--- src/rtl/command_processor_pkg.sv ---
// Shared definitions for the command processor: frame opcodes, FSM states and
// the default error byte.
package command_processor_pkg;

  localparam logic [7:0] OP_WRITE       = 8'hAA;
  localparam logic [7:0] OP_READ        = 8'hBB;
  localparam logic [7:0] OP_WRITE_ALU   = 8'hCC;
  localparam logic [7:0] OP_ALU         = 8'hDD;
  localparam logic [7:0] OP_BURST_WRITE = 8'hEE;
  localparam logic [7:0] OP_BURST_READ  = 8'hEF;

  localparam logic [7:0] DEFAULT_ERROR_CODE = 8'hFF;

  typedef enum logic [3:0] {
    IDLE,
    GET_ADDR,
    GET_COUNT,
    GET_DATA,
    GET_A,
    GET_B,
    GET_FUNC,
    WRITE_A,
    WRITE_B,
    RF_READ,
    RF_WAIT,
    ALU_START,
    ALU_WAIT,
    PUSH_LO,
    PUSH_HI,
    PUSH_ERR
  } state_e;

  function automatic logic is_get_state(input state_e s);
    return s inside {GET_ADDR, GET_COUNT, GET_DATA, GET_A, GET_B, GET_FUNC};
  endfunction

endpackage

--- src/rtl/command_processor_response_fifo.sv ---
// Synchronous response queue; full/empty come from pointers carrying one extra
// wrap bit. The head is read straight out of the storage flops.
module response_fifo #(
  parameter int DATA_WIDTH          = 8,
  parameter int RESPONSE_FIFO_DEPTH = 8
) (
  input  logic                  clk,
  input  logic                  reset,
  input  logic                  push,
  input  logic [DATA_WIDTH-1:0] push_data,
  output logic                  full,
  output logic                  out_valid,
  output logic [DATA_WIDTH-1:0] out_data,
  input  logic                  out_ready
);

  localparam int PW = $clog2(RESPONSE_FIFO_DEPTH);

  logic [DATA_WIDTH-1:0] mem_q [RESPONSE_FIFO_DEPTH];
  logic [PW:0]           wr_ptr_q, wr_ptr_d;
  logic [PW:0]           rd_ptr_q, rd_ptr_d;
  logic                  empty;
  logic                  pop;
  logic                  do_push;

  assign empty     = (wr_ptr_q == rd_ptr_q);
  assign full      = (wr_ptr_q[PW] != rd_ptr_q[PW]) && (wr_ptr_q[PW-1:0] == rd_ptr_q[PW-1:0]);
  assign out_valid = !empty;
  assign out_data  = empty ? '0 : mem_q[rd_ptr_q[PW-1:0]];
  assign pop       = !empty && out_ready;
  // A full queue still takes a push when the head leaves in the same cycle.
  assign do_push   = push && (!full || pop);

  always_comb begin
    wr_ptr_d = wr_ptr_q;
    rd_ptr_d = rd_ptr_q;
    if (do_push) wr_ptr_d = wr_ptr_q + 1'b1;
    if (pop)     rd_ptr_d = rd_ptr_q + 1'b1;
  end

  always_ff @(posedge clk) begin
    if (reset) begin
      wr_ptr_q <= '0;
      rd_ptr_q <= '0;
    end else begin
      wr_ptr_q <= wr_ptr_d;
      rd_ptr_q <= rd_ptr_d;
    end
  end

  always_ff @(posedge clk) begin
    if (do_push) mem_q[wr_ptr_q[PW-1:0]] <= push_data;
  end

endmodule

--- src/rtl/command_processor.sv ---
// Frame parser driving register-file and ALU accesses, with an inter-byte
// timeout and a response queue toward the UART transmitter.
module command_processor
  import command_processor_pkg::*;
#(
  parameter int                    DATA_WIDTH          = 8,
  parameter int                    REGISTER_FILE_DEPTH = 16,
  parameter int                    RESPONSE_FIFO_DEPTH = 8,
  parameter int                    TIMEOUT_CYCLES      = 4096,
  parameter logic [DATA_WIDTH-1:0] ERROR_CODE          = DATA_WIDTH'(DEFAULT_ERROR_CODE)
) (
  input  logic                                   clk,
  input  logic                                   reset,
  input  logic                                   receiver_parallel_data_valid_synchronized,
  input  logic [DATA_WIDTH-1:0]                  receiver_parallel_data_synchronized,
  output logic [$clog2(REGISTER_FILE_DEPTH)-1:0] register_file_address,
  output logic                                   register_file_write_enable,
  output logic [DATA_WIDTH-1:0]                  register_file_write_data,
  output logic                                   register_file_read_enable,
  input  logic                                   register_file_read_data_valid,
  input  logic [DATA_WIDTH-1:0]                  register_file_read_data,
  output logic [3:0]                             ALU_function,
  output logic                                   ALU_enable,
  output logic                                   ALU_clk_enable,
  input  logic                                   ALU_result_valid,
  input  logic [2*DATA_WIDTH-1:0]                ALU_result,
  output logic                                   transmitter_parallel_data_valid,
  output logic [DATA_WIDTH-1:0]                  transmitter_parallel_data,
  input  logic                                   transmitter_ready,
  output logic                                   receiver_overrun
);

  localparam int AW = $clog2(REGISTER_FILE_DEPTH);
  localparam int TW = $clog2(TIMEOUT_CYCLES + 1);

  logic                    rx_valid;
  logic [DATA_WIDTH-1:0]   rx;
  assign rx_valid = receiver_parallel_data_valid_synchronized;
  assign rx       = receiver_parallel_data_synchronized;

  state_e                  state_q, state_d;
  logic [DATA_WIDTH-1:0]   op_q, op_d;
  logic [AW-1:0]           addr_q, addr_d;
  logic [DATA_WIDTH-1:0]   cnt_q, cnt_d;
  logic [DATA_WIDTH-1:0]   a_q, a_d;
  logic [DATA_WIDTH-1:0]   b_q, b_d;
  logic [3:0]              func_q, func_d;
  logic [2*DATA_WIDTH-1:0] res_q, res_d;
  logic                    wr_pend_q, wr_pend_d;
  logic [AW-1:0]           wr_addr_q, wr_addr_d;
  logic [DATA_WIDTH-1:0]   wr_data_q, wr_data_d;
  logic [TW-1:0]           tmo_q, tmo_d;
  logic                    overrun_q, overrun_d;

  logic                    in_get;
  logic                    push;
  logic [DATA_WIDTH-1:0]   push_data;
  logic                    fifo_full;
  logic                    push_ok;
  logic [AW-1:0]           addr_inc;

  assign push_ok  = !fifo_full || transmitter_ready;
  assign addr_inc = (addr_q == AW'(REGISTER_FILE_DEPTH - 1)) ? '0 : addr_q + AW'(1);

  always_comb begin
    state_d   = state_q;
    op_d      = op_q;
    addr_d    = addr_q;
    cnt_d     = cnt_q;
    a_d       = a_q;
    b_d       = b_q;
    func_d    = func_q;
    res_d     = res_q;
    wr_pend_d = 1'b0;
    wr_addr_d = wr_addr_q;
    wr_data_d = wr_data_q;
    tmo_d     = '0;
    push      = 1'b0;
    push_data = ERROR_CODE;
    in_get    = is_get_state(state_q);
    overrun_d = rx_valid && !(in_get || state_q == IDLE);
    if (in_get && !rx_valid) tmo_d = tmo_q + TW'(1);

    case (state_q)
      IDLE: if (rx_valid) begin
        op_d = rx;
        case (rx)
          DATA_WIDTH'(OP_WRITE), DATA_WIDTH'(OP_READ),
          DATA_WIDTH'(OP_BURST_WRITE), DATA_WIDTH'(OP_BURST_READ): state_d = GET_ADDR;
          DATA_WIDTH'(OP_WRITE_ALU): state_d = GET_A;
          DATA_WIDTH'(OP_ALU):       state_d = GET_FUNC;
          default: begin
            // Unknown opcode: answer in place, detour only if the queue is blocked.
            if (push_ok) push = 1'b1;
            else         state_d = PUSH_ERR;
          end
        endcase
      end
      GET_ADDR: if (rx_valid) begin
        addr_d = rx[AW-1:0];
        cnt_d  = DATA_WIDTH'(1);
        if (op_q == DATA_WIDTH'(OP_WRITE))     state_d = GET_DATA;
        else if (op_q == DATA_WIDTH'(OP_READ)) state_d = RF_READ;
        else                                   state_d = GET_COUNT;
      end
      GET_COUNT: if (rx_valid) begin
        cnt_d = rx;
        if (rx == '0)                                state_d = IDLE;
        else if (op_q == DATA_WIDTH'(OP_BURST_WRITE)) state_d = GET_DATA;
        else                                         state_d = RF_READ;
      end
      GET_DATA: if (rx_valid) begin
        wr_pend_d = 1'b1;
        wr_addr_d = addr_q;
        wr_data_d = rx;
        addr_d    = addr_inc;
        cnt_d     = cnt_q - DATA_WIDTH'(1);
        if (cnt_q == DATA_WIDTH'(1)) state_d = IDLE;
      end
      GET_A: if (rx_valid) begin
        a_d     = rx;
        state_d = GET_B;
      end
      GET_B: if (rx_valid) begin
        b_d     = rx;
        state_d = GET_FUNC;
      end
      GET_FUNC: if (rx_valid) begin
        func_d  = rx[3:0];
        state_d = (op_q == DATA_WIDTH'(OP_WRITE_ALU)) ? WRITE_A : ALU_START;
      end
      WRITE_A:   state_d = WRITE_B;
      WRITE_B:   state_d = ALU_START;
      ALU_START: state_d = ALU_WAIT;
      ALU_WAIT: if (ALU_result_valid) begin
        res_d = ALU_result;
        if (push_ok) begin
          push      = 1'b1;
          push_data = ALU_result[DATA_WIDTH-1:0];
          state_d   = PUSH_HI;
        end else begin
          state_d = PUSH_LO;
        end
      end
      PUSH_LO: if (push_ok) begin
        push      = 1'b1;
        push_data = res_q[DATA_WIDTH-1:0];
        state_d   = PUSH_HI;
      end
      PUSH_HI: if (push_ok) begin
        push      = 1'b1;
        push_data = res_q[2*DATA_WIDTH-1:DATA_WIDTH];
        state_d   = IDLE;
      end
      // A read is only issued with a free slot, so the data strobe can always be pushed.
      RF_READ: if (!fifo_full) state_d = RF_WAIT;
      RF_WAIT: if (register_file_read_data_valid) begin
        push      = 1'b1;
        push_data = register_file_read_data;
        addr_d    = addr_inc;
        cnt_d     = cnt_q - DATA_WIDTH'(1);
        state_d   = (cnt_q == DATA_WIDTH'(1)) ? IDLE : RF_READ;
      end
      PUSH_ERR: if (push_ok) begin
        push    = 1'b1;
        state_d = IDLE;
      end
      default: state_d = IDLE;
    endcase

    if (in_get && !rx_valid && tmo_q == TW'(TIMEOUT_CYCLES - 1)) begin
      state_d = PUSH_ERR;
      tmo_d   = '0;
    end
  end

  always_ff @(posedge clk) begin
    if (reset) begin
      state_q   <= IDLE;
      op_q      <= '0;
      addr_q    <= '0;
      cnt_q     <= '0;
      a_q       <= '0;
      b_q       <= '0;
      func_q    <= '0;
      res_q     <= '0;
      wr_pend_q <= 1'b0;
      wr_addr_q <= '0;
      wr_data_q <= '0;
      tmo_q     <= '0;
      overrun_q <= 1'b0;
    end else begin
      state_q   <= state_d;
      op_q      <= op_d;
      addr_q    <= addr_d;
      cnt_q     <= cnt_d;
      a_q       <= a_d;
      b_q       <= b_d;
      func_q    <= func_d;
      res_q     <= res_d;
      wr_pend_q <= wr_pend_d;
      wr_addr_q <= wr_addr_d;
      wr_data_q <= wr_data_d;
      tmo_q     <= tmo_d;
      overrun_q <= overrun_d;
    end
  end

  // WRITE_A/WRITE_B load the ALU operands into reg0/reg1; other writes come from GET_DATA.
  assign register_file_write_enable = wr_pend_q || state_q == WRITE_A || state_q == WRITE_B;
  assign register_file_address      = (state_q == WRITE_A) ? AW'(0) :
                                      (state_q == WRITE_B) ? AW'(1) :
                                      wr_pend_q            ? wr_addr_q : addr_q;
  assign register_file_write_data   = (state_q == WRITE_A) ? a_q :
                                      (state_q == WRITE_B) ? b_q : wr_data_q;
  assign register_file_read_enable  = (state_q == RF_READ) && !fifo_full;
  assign ALU_function               = func_q;
  assign ALU_enable                 = (state_q == ALU_START);
  assign ALU_clk_enable             = (state_q == ALU_START) || (state_q == ALU_WAIT);
  assign receiver_overrun           = overrun_q;

  response_fifo #(
    .DATA_WIDTH          (DATA_WIDTH),
    .RESPONSE_FIFO_DEPTH (RESPONSE_FIFO_DEPTH)
  ) u_response_fifo (
    .clk       (clk),
    .reset     (reset),
    .push      (push),
    .push_data (push_data),
    .full      (fifo_full),
    .out_valid (transmitter_parallel_data_valid),
    .out_data  (transmitter_parallel_data),
    .out_ready (transmitter_ready)
  );

endmodule

--- config.mk ---
export PLATFORM = ihp-sg13g2
export DESIGN_NAME = command_processor
export DESIGN_NICKNAME = d
export VERILOG_FILES = /design/src/rtl/command_processor_pkg.sv /design/src/rtl/command_processor_response_fifo.sv /design/src/rtl/command_processor.sv
export SDC_FILE = /design/constraint.sdc
export NUM_CORES = 1
export LEC_CHECK = 0
export BUFFER_PORTS_ARGS = -buffer_cell sg13g2_buf_2
export CAP_MARGIN = 20
export CORE_MARGIN = 18
export CORE_UTILIZATION = 40
export CTS_BUF_LIST = sg13g2_buf_16
export DETAILED_ROUTE_END_ITERATION = 16
export PLACE_DENSITY_LB_ADDON = 0.2
export SLEW_MARGIN = 0
export SYNTH_ARGS = -nofsm -noshare
export SYNTH_HDL_FRONTEND = slang
export SYNTH_SLANG_ARGS = --single-unit
export TNS_END_PERCENT = 100
--- constraint.sdc ---
create_clock -name clk -period 1.5 [get_ports clk]
set_input_delay 0.075 -clock clk [delete_from_list [all_inputs] [get_ports clk]]
set_output_delay 0.075 -clock clk [all_outputs]
set_load 0.01 [all_outputs]
# Yosys cells after proc, flatten, opt, wreduce, memory -nomap -nowiden
# Memories as Yosys holds them, arrays and structs flattened. A register that Yosys moved wholly into a read port is not among the register bits.
# Cells that the tools add are included.
# Widths: inputs -> output; s select.
dict set report totals {
  out_inout_bits 30
  in_bits 38
  ff_bits 95
  mem_count 1
  ram_bits 64
  word_cells 166
}
# memory depth width read_ports rd_clocked_by_memory_dff write_ports line
set memory_table {}
lappend memory_table {u_response_fifo.mem_q 8 8 1 1 1 command_processor_response_fifo.sv:19} ;# logic [DATA_WIDTH-1:0] mem_q [RESPONSE_FIFO_DEPTH];
dict set report classes {
  reduce_logical 37
  bitwise 2
  n_eq_ne 49
  n_mux 57
  n_addsub 5
}
# operator count
set op_table {}
lappend op_table {{$mux 4} 28}
lappend op_table {{$mux 8} 12}
lappend op_table {{$eq 8x8->1 const B} 10}
lappend op_table {{$pmux 8 s4} 2}
lappend op_table {{$pmux 4 s15} 1}
lappend op_table {{$eq 4x4->1 const B} 9}
lappend op_table {{$pmux 4 s3} 2}
lappend op_table {{$ne 3x2->1 const B} 7}
lappend op_table {{$eq 4x3->1 const B} 4}
lappend op_table {{$reduce_and 14->1} 1}
lappend op_table {{$add 13x1->13 const B} 1}
lappend op_table {{$eq 13x12->1 const B} 1}
lappend op_table {{$add 4x1->4 const B} 3}
lappend op_table {{$ne 3x3->1 const B} 4}
lappend op_table {{$reduce_and 2->1} 6}
lappend op_table {{$eq 4x2->1 const B} 2}
lappend op_table {{$eq 8x1->1 const B} 1}
lappend op_table {{$logic_not 8->1} 1}
lappend op_table {{$mux 1} 8}
lappend op_table {{$ne 2x2->1 const B} 4}
lappend op_table {{$sub 8x1->8 const B} 1}
lappend op_table {{$logic_and 1x1->1} 7}
lappend op_table {{$logic_or 1x1->1} 6}
lappend op_table {{$mux 3} 2}
lappend op_table {{other kinds (20)} 27}

# Depth between registers and ports, before layout
# Gate-level depths: netlist of run 1.
dict set report logic_depth {
  ltp_word 11
  ltp_mapped 11
  ltp_nobuf 8
}

# Cells and area by module
# Synthesis of run 1 repeated with hierarchy kept, for this count alone.
dict set report hier_totals {
  cells_unflattened 919
  area_unflattened_um2 16323.4
}
# module cells_each seq_area_each_um2 n_inst area_each_um2
set modules_own_cells {}
lappend modules_own_cells {command_processor 635 4262.0 1 9639.2}
lappend modules_own_cells {response_fifo 284 3674.2 1 6684.2}

# Worst setup path after synthesis of run 1
# No wires, ideal clock.
dict set report synth_path {
  kind {register -> register}
  start {register u_response_fifo.wr_ptr_q[1]}
  end {memory u_response_fifo.mem_q[7][0]}
  arrival_time_ns 1.221
  n_path_buf 3
  setup_ns 0.122
  setup_slack_ns 0.157
  required_ns 1.378
  stages_incl_launch_ff 9
  period_less_slack_ns 1.343
  path_cell_list {dfrbpq_1 > buf_8 > xor2_1 > nor4_2 > nor2b_2 > buf_8 > or3_1 > buf_8 > mux2_1}
}
dict set report synth_between {
  elab_chain_cells 11
  word_cells_on_any_way 21
  cone_classes {2 x eq/ne; 12 x mux; 7 x reduce/logical}
}
# element line
set synth_lines {}
lappend synth_lines {{start: declaration} command_processor_response_fifo.sv:20} ;# logic [PW:0] wr_ptr_q, wr_ptr_d;
lappend synth_lines {{start signal: assignment} command_processor_response_fifo.sv:46} ;# wr_ptr_q <= wr_ptr_d;
lappend synth_lines {{$eq 3x3->1} command_processor_response_fifo.sv:27} ;# assign full = (wr_ptr_q[PW] != rd_ptr_q[PW]) && (wr_ptr_q[PW-1:0] == rd_ptr_q[PW-1:0]);
lappend synth_lines {{$logic_and 1x1->1} command_processor_response_fifo.sv:27}
lappend synth_lines {{$logic_not 1->1} {command_processor_response_fifo.sv:32, command_processor.sv:62}}
lappend synth_lines {{$logic_or 1x1->1} command_processor.sv:62} ;# assign push_ok = !fifo_full || transmitter_ready;
lappend synth_lines {{$mux 1} -}
lappend synth_lines {{$mux 1} command_processor.sv:87} ;# case (rx)
lappend synth_lines {{$mux 1} command_processor.sv:85} ;# IDLE: if (rx_valid) begin
lappend synth_lines {{$pmux 1 s4} command_processor.sv:84} ;# case (state_q)
lappend synth_lines {{$logic_and 1x1->1} command_processor_response_fifo.sv:32} ;# assign do_push = push && (!full || pop);
lappend synth_lines {{$mux 1} command_processor_response_fifo.sv:52} ;# if (do_push) mem_q[wr_ptr_q[PW-1:0]] <= push_data;
lappend synth_lines {{$mux 1 (implied by the code)} command_processor_response_fifo.sv:52}
lappend synth_lines {{end: declaration} command_processor_response_fifo.sv:19}
# Several ways; a longest one is shown, not always the timed one.

# Final worst setup path of run 1
dict set report layout_path {
  start {register state_q[0]}
  end {memory u_response_fifo.mem_q[3][4]}
}
dict set report layout_between {
  elab_chain_cells 6
  word_cells_on_any_way 12
  cone_classes {5 x eq/ne; 4 x mux; 3 x reduce/logical}
}
# element line
set layout_lines {}
lappend layout_lines {{start: declaration} command_processor.sv:41} ;# state_e state_q, state_d;
lappend layout_lines {{start signal: assignment} command_processor.sv:193} ;# state_q <= state_d;
lappend layout_lines {{$eq 4x4->1} command_processor.sv:84}
lappend layout_lines {{$reduce_or 3->1 (no source line)} -}
lappend layout_lines {{$pmux 1 s4} command_processor.sv:84}
lappend layout_lines {{$logic_and 1x1->1} command_processor_response_fifo.sv:32}
lappend layout_lines {{$mux 1} command_processor_response_fifo.sv:52}
lappend layout_lines {{$mux 1 (implied by the code)} command_processor_response_fifo.sv:52}
# Several ways; a longest one is shown, not always the timed one.

==> implementation parameters, run 1 <==
Parameter                              Value

Status
  Outcome    finished with violations
  Failing checks    max-fanout violations

Synthesis
  Simple-gate share of the synthesized area    18.7%
  Mapped Area    16000 sq um
  Synth warnings    1
  Seq/Total Area, Yosys    49.5%
  Fraction of synthesized cell area in xor and xnor cells    2.17%
  Mapped Cells    903
  Mean cell area of the mapped netlist    17.8 sq um
  Flop and latch count out of synthesis    162
  Complex-gate fraction of the synthesized area    9.93%
  Synth cell types    40
  Mux contribution to synthesized area    13.3%
  Dominant combinational cell family by area after synthesis    simple AND/OR/NAND/NOR gates

Global routing
  Sum of overflow across all layers after global routing    0
  Via count of the first global-routing pass    7616
  Pin count of the biggest net entering global routing    17
  Number of antenna violations at the first check in global routing    0
  Total global-route track usage    7.63%
  First-pass GRT wire length    49500 um

Route
  DRC viols    0
  Highest routing layer actually used    Metal4
  Total via count after detailed routing    7068
  Count of antenna-violating nets left after detailed routing    0
  Routed length on Metal3    14300 um
  Length of routed wiring on Metal2    16100 um
  DRT Wirelength    31500 um
  Total length of routed Metal4 wires    1020 um
  Pre-antenna DRT Iters    4
  Average wire length per cell after detail routing    25.0 um
  First DRT Iteration DRCs    297
  Number of vias per cell    5.61

Clock tree
  Clock Path Buffers    3
  Count of H-tree levels built during CTS    5
  Master cell of the clock root buffer    sg13g2_buf_16
  Clock latency on the worst-skew pair    0.29 ns
  Inserted Clock Buffers    49
  Clock tree from TritonCTS    done
  Clock transition time at the flip-flop clock pins of the worst setup and hold paths    0.02 ns
  Clock Sink Count    162

Finish
  Proportion of layout cells with a drive suffix above 1    15.5%
  Most common library cell in the layout ignoring fill and taps    sg13g2_tiehi
  Share of the core filled with cells    53.1%
  Diodes inserted    0
  Commonest non-fill, non-tap cells in the layout    sg13g2_tiehi (162), sg13g2_dfrbpq_1 (154), sg13g2_nand2_1 (131)
  Area added between synthesis and finish    30.0%
  Area of all placed cells without fillers    20900 sq um
  Post-layout nets    1299

Floorplanning
  I/O pin total    68
  DIE AREA    55800 sq um
  Die outline height    236 um
  Core Footprint    39200 sq um
  Starting density of the core    40.9%
  Placement Rows    52
  Horizontal die dimension    236 um
  Tap cell count    0

Power and ir drop
  Static power due to leakage    1290 nW
  Sequential power share    42.0%
  Worst ir drop on vdd    0.0170 V
  Part of the power in combinational logic    18.3%
  Portion of total power attributed to the clock network    39.7%
  Power density normalized to cell area    781 nW/um^2
  Sw Share    21.4%
  Total internal power    12.8 mW
  NetSw    3.48 mW

Run
  Max-capacitance violation count    0

STA
  Slew at the pin closest to its max-slew limit    0.334 ns
  Final hold violations    0
  Timing-limited maximum frequency    691 MHz
  RSZ-0062 raised after global routing    yes
  TNS Setup    0 ns
  Number of max-fanout violations in the final report    1
  Final Skew    0.00832 ns
  Final period utilization    96.5%
  Final setup slack of the worst path    0.0523 ns
  Total count of max-transition violations in the final report    0
  Headroom to the max-slew limit    86.7%
  Post-Route Hold Slack    0.0152 ns
  Endpoints failing setup    0
  Post-route minimum period    1.45 ns

Worst setup path
  Critical Path End Type    flop
  Bufs and invs on worst path    3
  Setup crit start kind    flop
  Largest fanout on the critical path    8
  Kind of critical path    flop to flop
  Worst Path Required    1.67 ns
  Worst endpoint data arrival time    1.62 ns
  Critical-path cell list    buf_1 -> o21ai_1 -> o21ai_1 -> a22oi_1 -> buf_2 -> nor3_2 -> nand3_1 -> buf_8 -> mux2_1
  Delay of the slowest critical-path stage    0.21 ns
  Slowest CP cell    sg13g2_dfrbpq_2
  Family of cells with the greatest summed delay on the critical path    buffers and inverters
  Most Frequent Cell on Critical Path    sg13g2_o21ai_1

Placed design
  Area post-placement    18000 sq um
  RePlAce Congestion    0.482
  Pre-CTS worst setup slack    -0.125 ns
  Post-detailed-placement half-perimeter wirelength    23500 um
  Port-buffer cells    67

Worst hold path
  Type of the tightest min-delay check    input port to flop
## synth_stat cells
cell / n / area [sq um]
sg13g2_a21o_1: 7 / 88.9
sg13g2_a21oi_1: 77 / 699
sg13g2_a21oi_2: 3 / 43.5
sg13g2_a221oi_1: 6 / 87.1
sg13g2_a22oi_1: 27 / 293
sg13g2_and2_1: 13 / 118
sg13g2_and3_1: 4 / 50.8
sg13g2_and3_2: 1 / 12.7
sg13g2_and4_1: 1 / 14.5
sg13g2_buf_1: 34 / 247
sg13g2_buf_2: 13 / 118
sg13g2_buf_4: 25 / 363
sg13g2_buf_8: 8 / 189
sg13g2_dfrbpq_1: 162 / 7940
sg13g2_inv_1: 17 / 92.5
sg13g2_inv_2: 1 / 7.26
sg13g2_mux2_1: 84 / 1520
sg13g2_mux4_1: 16 / 610
sg13g2_nand2_1: 134 / 973
sg13g2_nand2_2: 3 / 32.7
sg13g2_nand2b_1: 21 / 191
sg13g2_nand3_1: 17 / 154
sg13g2_nand3b_1: 1 / 12.7
sg13g2_nand4_1: 17 / 185
sg13g2_nor2_1: 74 / 537
sg13g2_nor2_2: 8 / 87.1
sg13g2_nor2b_1: 25 / 227
sg13g2_nor2b_2: 2 / 25.4
sg13g2_nor3_1: 10 / 90.7
sg13g2_nor3_2: 3 / 49.0
sg13g2_nor4_1: 6 / 65.3
sg13g2_nor4_2: 1 / 21.8
sg13g2_o21ai_1: 42 / 381
sg13g2_or2_1: 10 / 90.7
sg13g2_or3_1: 3 / 38.1
sg13g2_or4_1: 1 / 14.5
sg13g2_or4_2: 1 / 16.3
sg13g2_tiehi: 1 / 7.26
sg13g2_xnor2_1: 9 / 131
sg13g2_xor2_1: 15 / 218
## path summary, 6_finish.rpt
kind	start	endpoint	slack [ns]	depth (start not counted)
setup reg to reg	state_q[0]	u_response_fifo.mem_q[3][4]	0.05	9
hold reg to reg	wr_addr_q[0]	wr_addr_q[0]	0.29	2
hold / removal	receiver_parallel_data_synchronized[2]	op_q[2]	0.02	3
setup / recovery	state_q[0]	u_response_fifo.mem_q[3][4]	0.05	9
## per-layer routing
layer | global-route usage [%] | vias to the layer above
Metal5 | 0 | -
Metal3 | 12.5 | 139
Metal1 | - | 3804
Metal2 | 18.3 | 3125
Metal4 | 0.313 | 0
## logic make-up after synthesis
logic type                Yosys count
and+or+nand+nor                   356
AOI/OAI and AO/OA                 162
DFF                               162
muxes                             100
buffers and inverters              98
xor gates and xnor gates           24
other                               1
## area by class of cell
| type | count | area (sq um) |
|---|---|---|
| clock buffer | 49 | 2220 |
| clock inverter | 2 | 10.9 |
| fill | 2185 | 18400 |
| inverter | 18 | 102 |
| multi-input combinational | 642 | 7130 |
| sequential | 162 | 7950 |
| tie | 162 | 1180 |
| timing repair buffer | 226 | 2270 |
## flip-flops by register name, summed over array words and instances, names as in the netlist, named ones only
register	flops
wr_addr_q	4
receiver_overrun	1
op_q	8
tmo_q	13
state_q	4
cnt_q	8
u_response_fifo.mem_q	64
wr_pend_q	1
ALU_function	4
a_q	8
u_response_fifo.wr_ptr_q	4
res_q	16
u_response_fifo.rd_ptr_q	4
wr_data_q	8
addr_q	4
b_q	8
## power by group through the flow
stage               logic (mW)  registers (mW)  clock network, mW
floorplan                 2.10            6.78                  0
global placement          2.81            6.87                  0
detailed placement        2.83            6.87                  0
CTS                       2.94            6.84               6.52
global route              3.32            6.89               6.73
finish                    2.99            6.84               6.46
## metrics by stage
stage               power, mW  instances
finish                   16.3       1261
global route             16.9       1261
CTS                      16.3       1251
detailed placement       9.70       1172
global placement         9.67       1172
floorplan                8.87       1064
## what timing repair did
item | 4_1_cts | 5_1_grt
hold buffers | 19 | 0
endpoints found under the hold margin | 19 | 0
endpoints found under the setup margin | 78 | 105
pin swaps | 7 | 17
setup buffers | 9 | 12
resized for setup | 10 | 28
## tightest hold or removal path, stage by stage
cell	delay, ns
sg13g2_buf_2	0.09
sg13g2_nand2_1	0.04
sg13g2_a21oi_1	0.05
(Power assumes the default switching activity.)
==> inputs of run 2 (changes only) <==
- SETUP_SLACK_MARGIN: not set -> 0.1
- SYNTH_HIERARCHICAL: not set -> 1
==> implementation parameters, run 2 <==
Parameter                              Value

Status
  Outcome    finished with violations
  Failing checks    max-fanout violations, negative setup slack

STA
  Timing-limited maximum frequency    570 MHz (-18%)
  Final Skew    0.0227 ns (+0.0144 ns)
  Final setup slack of the worst path    -0.255 ns (-0.307 ns)
  Final period utilization    117% (+20 points)
  Slew at the pin closest to its max-slew limit    0.258 ns (-0.0756 ns)
  Post-Route Hold Slack    0.0636 ns (+0.0484 ns)
  Total count of max-transition violations in the final report    0 (unchanged)
  Post-route minimum period    1.76 ns (+0.307 ns)
  RSZ-0062 raised after global routing    yes
  Headroom to the max-slew limit    89.7% (+3.0 points)
  Number of max-fanout violations in the final report    1 (unchanged)
  Endpoints failing setup    72 (+72)
  Final hold violations    0 (unchanged)

Clock tree
  Count of H-tree levels built during CTS    5 (unchanged)
  Clock Path Buffers    3 (unchanged)
  Master cell of the clock root buffer    sg13g2_buf_16
  Clock tree from TritonCTS    done
  Inserted Clock Buffers    49 (unchanged)
  Clock latency on the worst-skew pair    0.30 ns (about the same)
  Clock Sink Count    162 (unchanged)
  Clock transition time at the flip-flop clock pins of the worst setup and hold paths    0.02 ns (about the same)

Worst setup path
  Setup crit start kind    flop
  Kind of critical path    flop to flop
  Slowest CP cell    sg13g2_or4_1
  Critical Path End Type    flop
  Critical-path cell list    xor2_1 -> or4_1 -> buf_8 -> inv_8 -> nor2b_2 -> nor3_2 -> a22oi_1 -> o21ai_1 -> buf_2 -> buf_2 -> nand2_2 -> nor2b_1 -> o21ai_1 -> buf_8 -> buf_1 -> mux2_1
  Worst endpoint data arrival time    1.94 ns (+0.32 ns)
  Worst Path Required    1.69 ns (+0.02 ns)
  Delay of the slowest critical-path stage    0.23 ns (+0.02 ns)
  Largest fanout on the critical path    8 (unchanged)

Route
  Total length of routed Metal4 wires    1010 um (-1.3%)
  DRC viols    0 (unchanged)
  Average wire length per cell after detail routing    25.2 um (+0.95%)
  Count of antenna-violating nets left after detailed routing    0 (unchanged)
  First DRT Iteration DRCs    367 (+24%)
  Length of routed wiring on Metal2    19000 um (+18%)
  Total via count after detailed routing    7720 (+9.2%)
  Pre-antenna DRT Iters    5 (+1)
  DRT Wirelength    34400 um (+9.2%)
  Number of vias per cell    5.66 (+0.98%)
  Routed length on Metal3    14400 um (+0.14%)

Floorplanning
  Placement Rows    53 (+1.9%)
  Starting density of the core    40.4% (-0.45 points)
  Die outline height    238 um (+0.74%)
  I/O pin total    68 (unchanged)
  DIE AREA    56700 sq um (+1.5%)
  Tap cell count    0 (unchanged)
  Horizontal die dimension    238 um (+0.74%)
  Core Footprint    40400 sq um (+2.9%)

Synthesis
  Most instantiated library cell after synthesis    sg13g2_dfrbpq_1
  Most used standard cells in the synthesized netlist    sg13g2_dfrbpq_1 (162), sg13g2_nand2_1 (135), sg13g2_mux2_1 (87)
  Mean cell area of the mapped netlist    17.8 sq um (about the same)
  Library cell occupying the most area in the post-synthesis netlist    sg13g2_dfrbpq_1
  Top_reg_cell synth    sg13g2_dfrbpq_1
  Mapped Cells    919 (+1.8%)
  Synth cell types    41 (+2.5%)
  Flop and latch count out of synthesis    162 (unchanged)
  Seq/Total Area, Yosys    48.6% (-0.86 points)
  Largest cells by area after synthesis    sg13g2_dfrbpq_1 (49%), sg13g2_mux2_1 (9.7%), sg13g2_nand2_1 (6.0%)
  Mapped Area    16300 sq um (+1.8%)
  Synth warnings    4 (+3)
  Share of Yosys cell area claimed by the top area cell type    48.6% (-0.86 points)

Worst hold path
  Type of the tightest min-delay check    input port to flop

Placed design
  Pre-CTS worst setup slack    -0.266 ns (-0.142 ns)
  Cells after DPL    1240 (+5.8%)
  Post-detailed-placement half-perimeter wirelength    24900 um (+6.2%)
  RePlAce Congestion    0.501 (+4.1%)
  Port-buffer cells    67 (unchanged)

Global routing
  Via count of the first global-routing pass    8039 (+5.6%)
  Number of antenna violations at the first check in global routing    0 (unchanged)
  Sum of overflow across all layers after global routing    0 (unchanged)
  Total global-route track usage    7.92% (+0.29 points)
  Pin count of the biggest net entering global routing    17 (unchanged)
  First-pass GRT wire length    53100 um (+7.3%)

Power and ir drop
  Worst ir drop on vdd    0.0305 V (+80%)
  Power density normalized to cell area    829 nW/um^2 (+6.1%)
  Static power due to leakage    1270 nW (-1.4%)

Finish
  Number of non-filler instances in the completed layout    1364 (+8.2%)
  Area added between synthesis and finish    40.0%
  Flip-flop count of the largest register, all copies and words added    64 (unchanged)
  Share of the core filled with cells    56.6% (+3.4 points)
  Post-layout nets    1402 (+7.9%)
  Most common library cell in the layout ignoring fill and taps    sg13g2_tiehi
  Diodes inserted    0 (unchanged)
  Proportion of layout cells with a drive suffix above 1    24.2% (+8.7 points)
  Commonest non-fill, non-tap cells in the layout    sg13g2_tiehi (162), sg13g2_dfrbpq_1 (153), sg13g2_buf_1 (126)

Run
  Max-capacitance violation count    0 (unchanged)
==> run 2: cell types whose count changed in the layout (fill, tap and decap cells not counted), sizes merged, moves of 6 or more <==
cell,before,now
buf,256,336
nor2,82,60
nand2b,21,33
nor3,13,24
a22oi,27,20
and4,1,8
nand3b,1,8
and2,13,7
==> run 2: through the flow <==
stage / TNS [ns] / cell area [sq um] / power, mW
final: -12.60 / 22900 / 18.9
after detailed placement: -15.50 / 18900 / 11.5
after global routing: -22.63 / 22900 / 19.7
after global placement: -14.74 / 18900 / 11.4
after CTS: -11.26 / 21800 / 18.3
after floorplan: -18.65 / 17600 / 10.1
==> run 2: worst paths after layout <==
kind	startpoint	to	slack (ns)	cells after the start
worst max-delay path	u_response_fifo/wr_ptr_q[0]	u_response_fifo/mem_q[5][4]	-0.26	16
worst max register to register	u_response_fifo/wr_ptr_q[0]	u_response_fifo/mem_q[5][4]	-0.26	16
worst min register to register	tmo_q[12]	tmo_q[12]	0.28	2
worst min-delay path	receiver_parallel_data_synchronized[1]	ALU_function[1]	0.06	3
==> run 2: logic make-up (layout without fill, tap and decap cells) <==
group / count (synthesis) / count (layout) / share of synthesized area, %
mux: 103 / 103 / 13.4
xor+xnor: 19 / 19 / 1.69
compound gates: 171 / 171 / 10.3
simple gates: 370 / 370 / 20.2
buf+inv: 92 / 377 / 5.72
flops: 162 / 162 / 48.6
other cells: 2 / 162 / 0.0889
==> run 2: what timing repair did <==
item | in CTS | in global routing
pin swaps | 24 | 51
cloned | 0 | 0
setup buffers | 18 | 37
hold endpoints to repair | 17 | 1
hold buffers | 17 | 1
gates resized for setup | 55 | 124
setup endpoints to repair | 142 | 130
==> run 2: final cells by class <==
class / instances / area (sq um)
tie: 162 / 1180
sequential: 162 / 7950
clock inverter: 2 / 10.9
inverter: 21 / 132
clock buffer: 49 / 2220
timing repair buffer: 305 / 3530
multi-input combinational: 663 / 7830
fill: 2166 / 17500
==> run 2: per-layer routing <==
| metal | global-route usage (%) | share of wire, % | vias to the layer above |
|---|---|---|---|
| Metal5 | 0 | 0 | - |
| Metal4 | 0 | 2.9 | 0 |
| Metal3 | 12.4 | 42 | 160 |
| Metal2 | 20.2 | 55 | 3458 |
| Metal1 | - | - | 4102 |
==> run 2: power by group <==
part | internal, mW | total, mW | switching, mW
Clock | 4.73 | 6.48 | 1.75
Sequential | 7.06 | 7.42 | 0.352
Combinational | 2.70 | 5.04 | 2.35
Total | 14.5 | 18.9 | 4.45
==> run 2: worst max-delay path, delay by kind of cell, from the launching register on <==
kind,cells,cell delay [ns]
AOI/OAI and AO/OA,3,0.21
xor gates and xnor gates,1,0.11
buffers and inverters,6,0.52
DFF,1,0.18
muxes,1,0.15
and+or+nand+nor,5,0.47
==> inputs of run 3 (changes only) <==
- CORE_UTILIZATION: 40 -> 60
==> implementation parameters, run 3 (synthesis gave the netlist of run 2 again) <==
Parameter                              Value

Global routing
  Pin count of the biggest net entering global routing    17 (unchanged)
  GR Layer Usage Metal3    17.9% (+5.5 points)
  Total global-route track usage    11.6% (+3.7 points)
  Sum of overflow across all layers after global routing    0 (unchanged)
  First-pass GRT wire length    54000 um (+1.7%)
  Global Route Metal2 Usage    29.4% (+9.2 points)
  Global route hottest layer    Metal2
  Via count of the first global-routing pass    8042 (+0.037%)
  Number of antenna violations at the first check in global routing    0 (unchanged)
  Metal4 track demand over resource in global routing    0.285% (+0.28 points)

Power and ir drop
  NetSw    4.52 mW (+1.5%)
  Portion of total power attributed to the clock network    34.5% (+0.3 points)
  Worst ir drop on vdd    0.0155 V (-49%)
  Power density normalized to cell area    859 nW/um^2 (+3.7%)
  Sequential power share    39.8% (+0.6 points)
  Static power due to leakage    507 nW (-60%)
  Part of the power in combinational logic    25.7% (-0.9 points)
  Sw Share    24.1% (+0.61 points)
  Total internal power    14.2 mW (-1.8%)

Floorplanning
  DIE AREA    40400 sq um (-29%)
  Core Footprint    26800 sq um (-34%)
  Placement Rows    43 (-19%)
  Horizontal die dimension    201 um (-16%)
  Starting density of the core    61.0% (+21 points)
  I/O pin total    68 (unchanged)
  Tap cell count    0 (unchanged)
  Die outline height    201 um (-16%)

STA
  Final period utilization    118% (+0.91 points)
  Final setup slack of the worst path    -0.269 ns (-0.0137 ns)
  Headroom to the max-slew limit    89.3% (-0.37 points)
  Number of max-fanout violations in the final report    1 (unchanged)
  Total count of max-transition violations in the final report    0 (unchanged)
  Slew at the pin closest to its max-slew limit    0.267 ns (+0.00919 ns)
  Endpoints failing setup    72 (unchanged)
  Final Skew    0.00500 ns (-0.0177 ns)
  Post-route minimum period    1.77 ns (+0.0137 ns)
  Timing-limited maximum frequency    565 MHz (-0.77%)
  Final hold violations    0 (unchanged)
  RSZ-0062 raised after global routing    yes

Clock tree
  Inserted Clock Buffers    49 (unchanged)
  Count of H-tree levels built during CTS    5 (unchanged)
  Clock transition time at the flip-flop clock pins of the worst setup and hold paths    0.02 ns (about the same)
  Clock latency on the worst-skew pair    0.29 ns (about the same)
  Clock Sink Count    162 (unchanged)
  Clock tree from TritonCTS    done
  Master cell of the clock root buffer    sg13g2_buf_16
  Clock Path Buffers    3 (unchanged)

Route
  Total via count after detailed routing    8082 (+4.7%)
  First DRT Iteration DRCs    613 (+67%)
  Number of vias per cell    6.16 (+8.9%)
  Count of antenna-violating nets left after detailed routing    0 (unchanged)
  Average wire length per cell after detail routing    28.0 um (+11%)
  DRC viols    0 (unchanged)
  Routed length on Metal3    15300 um (+6.4%)
  DRT Wirelength    36700 um (+6.8%)
  Total length of routed Metal4 wires    2390 um (+140%)
  Pre-antenna DRT Iters    5 (unchanged)
  Length of routed wiring on Metal2    19000 um (-0.12%)

Worst setup path
  Worst endpoint data arrival time    1.93 ns (about the same)
  Largest fanout on the critical path    8 (unchanged)
  Critical Path End Type    flop
  Kind of critical path    flop to flop
  R2r setup slk    -0.27 ns (about the same)
  Worst Path Required    1.66 ns (-0.03 ns)
  Setup crit start kind    flop

Run
  Max-capacitance violation count    0 (unchanged)

Finish
  Proportion of layout cells with a drive suffix above 1    18.3% (-5.9 points)
  Diodes inserted    0 (unchanged)
  Flip-flop count of the largest register, all copies and words added    64 (unchanged)
  Post-layout nets    1349 (-3.8%)
  Area added between synthesis and finish    33.6%
  Number of non-filler instances in the completed layout    1311 (-3.9%)
  Commonest non-fill, non-tap cells in the layout    sg13g2_tiehi (162), sg13g2_dfrbpq_1 (153), sg13g2_nand2_1 (129)
  Most common library cell in the layout ignoring fill and taps    sg13g2_tiehi

Placed design
  Cells after DPL    1215 (-2.0%)
  Post-detailed-placement half-perimeter wirelength    24200 um (-2.9%)
  Port-buffer cells    67 (unchanged)
  Pre-CTS worst setup slack    -0.150 ns (+0.116 ns)
  RePlAce Congestion    0.491 (-2.1%)

Status
  Outcome    finished with violations
  Failing checks    max-fanout violations, negative setup slack

Worst hold path
  Type of the tightest min-delay check    input port to flop
## run 3: changes by cell type in the layout (fill, tap and decap cells not counted), moves of 2 or more
cell	change
sg13g2_buf_8	-22
sg13g2_nor2_1	+7
sg13g2_and2_1	+2
sg13g2_buf_2	-7
sg13g2_a21oi_1	+13
sg13g2_nor2_2	-7
sg13g2_buf_4	-7
sg13g2_a21oi_2	-13
sg13g2_nand2_2	-32
sg13g2_buf_1	-16
sg13g2_nand2_1	+32
sg13g2_and2_2	-2
## run 3: layout make-up
cell class              count  area [sq um]
flip-flops and latches    162          7950
multi-input cells         663          7620
fillers                   933          4950
repair buffers            252          2680
clock buffers              49          2220
tie cells                 162          1180
inverters                  21           149
clock inverters             2          10.9
## run 3: path summary, 6_finish.rpt
| check | from | end | depth (start not counted) |
|---|---|---|---|
| max | u_response_fifo/rd_ptr_q[2] | u_response_fifo/mem_q[6][0] | 13 |
| min | receiver_parallel_data_synchronized[1] | op_q[1] | 3 |
| max reg2reg | u_response_fifo/rd_ptr_q[2] | u_response_fifo/mem_q[6][0] | 13 |
| min reg2reg | tmo_q[12] | tmo_q[12] | 2 |
## run 3: critical path, stage by stage (launching register included)
cell             delay, ns
sg13g2_dfrbpq_2       0.20
sg13g2_xor2_1         0.14
sg13g2_or4_1          0.20
sg13g2_inv_8          0.04
sg13g2_nor2b_2        0.09
sg13g2_nor3_2         0.12
sg13g2_a22oi_1        0.09
sg13g2_o21ai_1        0.06
sg13g2_buf_2          0.13
sg13g2_nand3b_1       0.11
sg13g2_nor2_1         0.09
sg13g2_o21ai_1        0.10
sg13g2_buf_8          0.13
sg13g2_mux2_1         0.15
## run 3: repair_timing
action | CTS | global route
setup endpoints to repair | 123 | 122
endpoints found under the hold margin | 19 | 0
pin swaps | 13 | 22
hold buffers | 18 | 0
setup buffers | 13 | 14
resized for setup | 37 | 51
## run 3: stage by stage
step,TNS [ns],hold slack [ns],power (mW),util [%],instance area (sq um)
after floorplan,-18.65,0.176,10.1,-,17600
after global placement,-4.77,0.247,11.2,69.6,18600
after detailed placement,-6.46,0.257,11.3,69.6,18600
after CTS,-6.58,0.0513,18.0,79.8,21400
after global routing,-24.97,0.0628,19.4,81.5,21800
final,-15.71,0.0733,18.7,81.5,21800
## run 3: metal layers
metal / vias up / share of wire, %
Metal1: 3991 / -
Metal2: 3704 / 52
Metal3: 377 / 42
Metal4: 10 / 6.5
Metal5: - / 0.19
## run 3: power by group through the flow
| stage | clock network [mW] | registers (mW) | logic, mW |
|---|---|---|---|
| 5_1_grt | 6.68 | 7.52 | 5.19 |
| 4_1_cts | 6.46 | 7.44 | 4.13 |
| 2_1_floorplan | 0 | 7.31 | 2.81 |
| 6_report | 6.47 | 7.46 | 4.82 |
| 3_3_place_gp | 0 | 7.42 | 3.77 |
| 3_5_place_dp | 0 | 7.45 | 3.84 |
